### src/rtl/fir_sample_streamer.sv
// ---------------------------------------------------------------------------
// fir_sample_streamer
//
// Synthesizable sample playback engine for the fir_filter input side. A host
// preloads up to DEPTH samples into an internal buffer. A start command then
// replays them onto input_data/ENABLE at one sample every RATE cycles,
// either as a single pass or looping until stopped.
//
// Parameters
//   N2     sample width (matches fir_filter input_data)
//   DEPTH  sample buffer depth (power of two)
//   AW     buffer address width, log2(DEPTH)
//   RATE   clock cycles per sample strobe (>= 1)
//
// Ports
//   CLK           system clock, rising edge
//   RST           asynchronous, active-high reset
//   wr_en         buffer write strobe (accepted in any state)
//   wr_addr       buffer write address
//   wr_data       buffer write data
//   length        samples per pass, captured on an accepted start
//   loop          1 = wrap to index 0 after the last sample, captured on start
//   start         single-cycle start pulse (ignored while busy or with stop)
//   stop          abort streaming, back to IDLE without a done pulse
//   hold          pause: freezes position and rate counter, ENABLE low
//   input_data    sample to fir_filter (registered, holds between strobes)
//   ENABLE        sample strobe to fir_filter (registered)
//   busy          high while streaming
//   done          one-cycle pulse at the end of a non-looping pass
//   sample_index  buffer index of the sample currently on input_data
// ---------------------------------------------------------------------------
module fir_sample_streamer #(
    parameter int N2    = 16,
    parameter int DEPTH = 128,
    parameter int AW    = 7,
    parameter int RATE  = 1
) (
    input  logic          CLK,
    input  logic          RST,
    input  logic          wr_en,
    input  logic [AW-1:0] wr_addr,
    input  logic [N2-1:0] wr_data,
    input  logic [AW:0]   length,
    input  logic          loop,
    input  logic          start,
    input  logic          stop,
    input  logic          hold,
    output logic [N2-1:0] input_data,
    output logic          ENABLE,
    output logic          busy,
    output logic          done,
    output logic [AW-1:0] sample_index
);

    // Rate counter needs at least one bit even when RATE == 1.
    localparam int          RCW     = (RATE > 1) ? $clog2(RATE) : 1;
    localparam logic [RCW-1:0] RC_LAST = RCW'(RATE - 1);
    localparam logic [AW:0]    DEPTH_L = (AW + 1)'(DEPTH);

    typedef enum logic {
        IDLE,
        STREAM
    } state_t;

    // Command parameters captured when a start is accepted.
    typedef struct packed {
        logic [AW:0] len;
        logic        loop;
    } cmd_t;

    // -----------------------------------------------------------------------
    // Sample buffer: one write port, one read port feeding input_data.
    // Contents are deliberately not reset so a host reload survives RST.
    // A read of an address written on the same edge sees the old word.
    // -----------------------------------------------------------------------
    logic [N2-1:0] mem [DEPTH];

    always_ff @(posedge CLK) begin
        if (wr_en) begin
            mem[wr_addr] <= wr_data;
        end
    end

    // -----------------------------------------------------------------------
    // Control
    // -----------------------------------------------------------------------
    state_t        state;
    cmd_t          cmd;
    logic [AW-1:0] idx;       // next buffer index to emit
    logic [RCW-1:0] rate_cnt; // strobe fires when this is zero
    logic          fin_pend;  // last sample of a single pass has gone out

    logic [AW:0]   eff_len;
    logic          at_last;

    // Requests longer than the buffer are clipped to a full-buffer pass.
    assign eff_len = (length > DEPTH_L) ? DEPTH_L : length;
    assign at_last = ({1'b0, idx} == (cmd.len - (AW + 1)'(1)));

    always_ff @(posedge CLK or posedge RST) begin
        if (RST) begin
            state        <= IDLE;
            cmd          <= '0;
            idx          <= '0;
            rate_cnt     <= '0;
            fin_pend     <= 1'b0;
            input_data   <= '0;
            ENABLE       <= 1'b0;
            busy         <= 1'b0;
            done         <= 1'b0;
            sample_index <= '0;
        end else begin
            // Strobe and done are single-cycle unless re-asserted below.
            ENABLE <= 1'b0;
            done   <= 1'b0;

            unique case (state)
                IDLE: begin
                    if (start && !stop) begin
                        if (eff_len == '0) begin
                            // Empty pass: report completion without streaming.
                            done <= 1'b1;
                        end else begin
                            state    <= STREAM;
                            busy     <= 1'b1;
                            cmd      <= '{len: eff_len, loop: loop};
                            idx      <= '0;
                            rate_cnt <= '0;
                            fin_pend <= 1'b0;
                        end
                    end
                end

                STREAM: begin
                    if (stop) begin
                        // Abort: the strobe already visible this cycle stands,
                        // but no new one is issued and no done is reported.
                        state    <= IDLE;
                        busy     <= 1'b0;
                        rate_cnt <= '0;
                        fin_pend <= 1'b0;
                    end else if (fin_pend) begin
                        // One cycle after the final strobe of a single pass.
                        state    <= IDLE;
                        busy     <= 1'b0;
                        done     <= 1'b1;
                        rate_cnt <= '0;
                        fin_pend <= 1'b0;
                    end else if (!hold) begin
                        rate_cnt <= (rate_cnt == RC_LAST) ? '0 : rate_cnt + RCW'(1);

                        if (rate_cnt == '0) begin
                            ENABLE       <= 1'b1;
                            input_data   <= mem[idx];
                            sample_index <= idx;

                            if (at_last) begin
                                idx <= '0;
                                if (!cmd.loop) begin
                                    fin_pend <= 1'b1;
                                end
                            end else begin
                                idx <= idx + AW'(1);
                            end
                        end
                    end
                end

                default: begin
                    state <= IDLE;
                    busy  <= 1'b0;
                end
            endcase
        end
    end

endmodule

### config.mk
export PLATFORM = asap7
export DESIGN_NAME = fir_sample_streamer
export DESIGN_NICKNAME = d
export VERILOG_FILES = /design/src/rtl/fir_sample_streamer.sv
export SDC_FILE = /design/constraint.sdc
export NUM_CORES = 2
export LEC_CHECK = 0
export CAP_MARGIN = 20
export CORE_UTILIZATION = 45
export CORNER = BC
export CTS_BUF_LIST = BUFx8_ASAP7_75t_R
export CTS_CLUSTER_SIZE = 24
export DETAILED_ROUTE_END_ITERATION = 16
export DONT_BUFFER_PORTS = 1
export GPL_TIMING_DRIVEN = 1
export PLACE_DENSITY_LB_ADDON = 0.2
export SYNTH_ARGS = -nofsm -noshare
export SYNTH_HDL_FRONTEND = slang
export SYNTH_SLANG_ARGS = --single-unit
### constraint.sdc
# times in ps, capacitances in fF
create_clock -name CLK -period 270 [get_ports CLK]
set_clock_uncertainty 5 [all_clocks]
set_input_delay 13.5 -clock CLK [delete_from_list [all_inputs] [get_ports CLK]]
set_output_delay 13.5 -clock CLK [all_outputs]
set_load 10 [all_outputs]
# --- Yosys cells after proc, flatten, opt, wreduce, memory -nomap -nowiden ---
# Memory sizes are Yosys's and may differ from the RTL's. A register that Yosys moved wholly into a read port is not among the register bits.
# Cells that the tools add are included.
totals:
  wordCells: 84
  ram_bits: 2048
  input_bits: 38
  mem_count: 1
  reg_bits: 29
  output_inout_bits: 26
memory_table:
  columns: ["name", "depth", "word_bits", "read_ports", "rd_ports_with_merged_regs", "wr", "line", "text"]
  rows:
  - ["mem", 128, 16, 1, 1, 1, "76", "logic [N2-1:0] mem [DEPTH];"]
classes:
  bitwise_logic: 6
  addsub: 3
  n_reduce_logical: 9
  order_cmp: 1
  n_mux: 45
  eq_ne: 9
op_table:
  columns: ["operator", "count"]
  rows:
  - ["2-to-1 mux 7 bit", 7]
  - ["2-to-1 mux 1 bit", 31]
  - ["one-hot mux 7 bit (2 select lines)", 1]
  - ["!= test 2 bit, second input constant", 6]
  - ["one-hot mux 1 bit (2 select lines)", 5]
  - ["AND reduction 3 bit", 3]
  - ["== test 7 x 8 -> 1 bit", 1]
  - ["greater-than comparator 8 bit, second input constant", 1]
  - ["logical NOT 8 bit", 1]
  - ["2-to-1 mux 8 bit", 1]
  - ["subtractor 8 x 1 -> 8 bit, second input constant", 1]
  - ["adder 7 x 1 -> 7 bit, second input constant", 1]
  - ["inverter 1 bit", 6]
  - ["AND reduction 6 bit", 1]
  - ["AND reduction 5 bit", 1]
  - ["!= test 4 x 3 -> 1 bit, second input constant", 1]
  - ["!= test 3 x 2 -> 1 bit, second input constant", 1]
  - ["AND reduction 2 bit", 1]
  - ["adder 1 bit, second input constant", 1]
  - ["logical AND 1 bit", 1]
  - ["logical NOT 1 bit", 1]

# --- Logic depth before layout (Yosys ltp) ---
logic_depth:
  depth_word: 8
  depth_mapped: 12

# --- Worst setup path after synthesis ---
# Ideal clock, no wire load.
synth_path:
  kind: "flip-flop to flip-flop"
  startpoint: "register idx[0]"
  endpoint: "register input_data[11], read port of mem"
  path_buffers: 4
  stages_incl_launch_ff: 12
  setup_ps: 15.1
  slack_ps: 20.6
  t_required_ps: 249.9
  t_arrival_ps: 229.3
  cell_sequence: "DFFASRHQNx1 -> BUFx6f -> BUFx6f -> BUFx6f -> BUFx3 -> AND2x2 -> AO21x1 -> AO22x1 -> OA221x2 -> AO21x1 -> OA222x2 -> OAI21x1"
synth_rtl:
  columns: ["element", "line", "text"]
  rows:
  - ["start, declared", "89", "logic [AW-1:0] idx;"]
  - ["start signal, assigned", "163", "idx <= idx + AW'(1);"]
  - ["end, declared", "48", "output logic [N2-1:0] input_data,"]

==> impl_metrics.env <==
export IMPL_cts_tree="done"
export IMPL_cp_required_ps=349
export IMPL_critical_path_class="reg2reg"
export IMPL_seqPwrFrac=0.408
export IMPL_endpoint_kind="flop"
export IMPL_cp_arrival_ps=417
export IMPL_crit_buf_inv=5
export IMPL_fmax_mhz=2960
export IMPL_combinationalPowerShare=0.349
export IMPL_whs_ps=8.63
export IMPL_clk_latency_ps=103
export IMPL_viasPerCell=8.39
export IMPL_ant_nets=0
export IMPL_io_pins=64
export IMPL_grt_pass1_vias=83441
export IMPL_seq_area_frac_synth=0.450
export IMPL_grt_pass1_wl_um=52800
export IMPL_hold_path_class="in2reg"
export IMPL_cts_root_buf="BUFx8"
export IMPL_setup_viol=24
export IMPL_cts_buffer_depth=4
export IMPL_yosysTopAreaCellShare=0.437
export IMPL_cp_num_cells=10
export IMPL_std_cell_rows=203
export IMPL_maxCapViolCount=0
export IMPL_rrSetupSlack_ps=-68
export IMPL_critPathTopFamily="buffers and inverters"
export IMPL_critPathSlowestCell="DFFASRHQNx1"
export IMPL_die_y_um=57.1
export IMPL_path_cells="BUFx6f -> INVx11 -> BUFx12f -> BUFx12f -> BUFx3 -> AO21x1 -> AO221x1 -> AO33x2 -> NOR2x1 -> AO221x1"
export IMPL_hold_viol=0
export IMPL_power_density_nw_per_um2=26000
export IMPL_drive_gt1_frac=0.237
export IMPL_drt_pass1_iter_count=7
export IMPL_grt_use_total=0.131
export IMPL_diodes=0
export IMPL_tightest_slew_ps=465
export IMPL_die_w_um=57.1
export IMPL_fin_crit_ps=338
export IMPL_drtIter0Drc=2514
export IMPL_stdcell_count=11428
export IMPL_post_place_ws_ps=-58.7
export IMPL_p_total_mw=38.1
export IMPL_vias=95920
export IMPL_cp_endpoint="input_data[5]"
export IMPL_ir_drop_uv=8110
export IMPL_dieArea_um2=3260
export IMPL_timing_final_crit_share=1.25
export IMPL_place_congestion=0.594
export IMPL_wirelength_um=37100
export IMPL_slew_headroom=-0.454
export IMPL_drv_slew=68
export IMPL_start_kind="flop"
export IMPL_ff2ff_path_depth=10
export IMPL_hpwl_um=22700
export IMPL_critPathMaxStageDelay_ps=50
export IMPL_status="complete, but fails checks"
export IMPL_syn_inst=10472
export IMPL_syn2layout_area_growth_pct=7.30
export IMPL_cp_max_fo=26
export IMPL_nNetsFinal=10698
export IMPL_drc=0
export IMPL_grt_max_degree=125
export IMPL_p_sw_frac=0.319
export IMPL_io_buffers=0
export IMPL_grt_util_m3=0.264
export IMPL_clkTransAtPathRegs_ps=13
export IMPL_wl_per_cell_um=3.24
export IMPL_violations="max-slew violations, negative setup slack"
export IMPL_synth_top_area_cell="DFFHQNx1"
export IMPL_r2r_start="idx[0]"
export IMPL_m4_usage=0.0333
export IMPL_worstSetupStartpoint="idx[0]"
export IMPL_avgSynthCellArea_um2=0.130
export IMPL_htreeDepth=4
export IMPL_synth_area_um2=1370
export IMPL_layout_setup_ws_ps=-68.2
export IMPL_cts_sinks=2092
export IMPL_synth_cell_types=43
export IMPL_globalRouteOverflowTotal=0
export IMPL_worstReg2RegEnd="input_data[5]"
export IMPL_cts_buffers=239
export IMPL_final_util=0.486
export IMPL_rsz0062_at_grt="yes"
export IMPL_coreArea_um2=3020
export IMPL_placedCellCount=10657
export IMPL_internal_power_mw=25.9
export IMPL_clkPwrFrac=0.243
export IMPL_ys_top_cells_by_area="DFFHQNx1 (44%), AO21x1 (19%), NOR2x1 (13%), AND2x2 (6.3%), BUFx2 (5.0%)"
export IMPL_initial_core_util=0.453
export IMPL_grtUsagem2=0.317
export IMPL_power_leakage_nw=956
export IMPL_ys_seq_elements=2092
export IMPL_busiest_layer="M2"
export IMPL_async_reset_ff_frac=0.0210
export IMPL_synth_top_flop_cell="DFFHQNx1"
export IMPL_netSwitchingPower_mw=12.1
export IMPL_ys_warn_count=1
## sequential cells by signal, summed over array words and instances (netlist names)
register and flops:
sample_index 7, ENABLE 1, cmd 9, mem 2048, done 1, input_data 16, state 1, fin_pend 1
idx 7, busy 1
## power by group through the flow
stage	registers (mW)	logic, mW	clock network (mW)
after global placement	15.9	12.4	0
after CTS	15.5	13.0	9.29
after global routing	15.6	13.7	9.68
after detailed placement	15.9	12.5	0
final	15.5	13.3	9.25
after floorplan	15.8	10.5	0
## metal layers
metal | vias to the layer above | wire length (um)
M1 | 35679 | -
M2 | 53504 | 14300
M3 | 6095 | 17600
M4 | 624 | 4120
M5 | 11 | 1060
M6 | 7 | 15
M7 | - | 12
## synthesized netlist by cell type, types with 10 or more instances
cell,count
OA21x2,16
AO22x1,124
AND2x2,982
AO33x2,37
DFFHQNx1,2048
OAI21x1,44
DFFASRHQNx1,44
AO21x1,2968
AND3x1,130
INVx1,125
AOI22x1,71
OR2x2,69
OR3x1,55
NAND2x1,150
BUFx4f,10
NOR2x1,2068
OA33x2,13
BUFx3,70
AND4x1,19
BUFx2,938
AOI21x1,62
OA211x2,147
AO221x1,214
## cell families after synthesis
kind of cell / Yosys count / synth area share
flops: 2092 / 0.450
other cells: 1 / 0.0000320
buf+inv: 1160 / 0.0613
compound gates: 3721 / 0.264
xor+xnor: 9 / 0.00106
simple gates: 3489 / 0.224
## worst min-delay path by stage
stage	slack [ps]	start	endpoint	depth (start not counted)
finish	9	wr_data[1]	mem[96][1]	8
floorplan	13	length[7]	cmd[4]	2
detailed placement	13	length[7]	cmd[4]	2
global route	1	wr_data[0]	mem[86][0]	7
CTS	0.2	wr_data[7]	mem[70][7]	6
global placement	13	RST	cmd[0]	1
## worst register-to-register path, delay by kind of cell, from the launching register on
family | cells | stage delay, ps
DFF | 1 | 50
buffers and inverters | 5 | 146
and+or+nand+nor | 1 | 16
AOI/OAI and AO/OA | 4 | 103
## layout make-up
type	instances	area, um^2
flip-flops and latches	2092	614
well taps	611	17.8
inverters	128	5.83
clock inverters	103	4.91
clock buffers	295	51.6
multi-input cells	7219	669
fillers	14523	1550
repair buffers	935	100
tie cells	44	1.92
repair inverters	1	0.0875
## cells in the final DEF, fill, tap and decap left out, drive strengths merged, types with 13 or more instances in the layout
master	instances
NOR2	2068
AND2	984
NAND2	150
AO33	37
OAI21	44
TIEHI	44
OA21	16
AND4	19
BUF	1230
INV	232
AO21	2968
OA211	147
AO221	215
OR2	69
AOI21	62
DFFASRHQN	44
OR3	55
AND3	130
AOI22	71
AO22	124
OA33	13
DFFHQN	2048
## timing repair
| action | 4_1_cts | 5_1_grt |
|---|---|---|
| hold endpoints to repair | 2135 | 7 |
| gates cloned | 1 | 3 |
| pin swaps | 6 | 38 |
| setup endpoints to repair | 24 | 24 |
| setup buffers | 8 | 4 |
| hold buffers | 344 | 4 |
## per-stage QoR
stage	area, um^2	TNS (ps)
2_1_floorplan	1370	0
3_3_place_gp	1370	-908
3_5_place_dp	1370	-880
4_1_cts	1460	-729
5_1_grt	1470	-1078
6_report	1470	-1007
No activity file was read; power rests on OpenSTA's default activity.
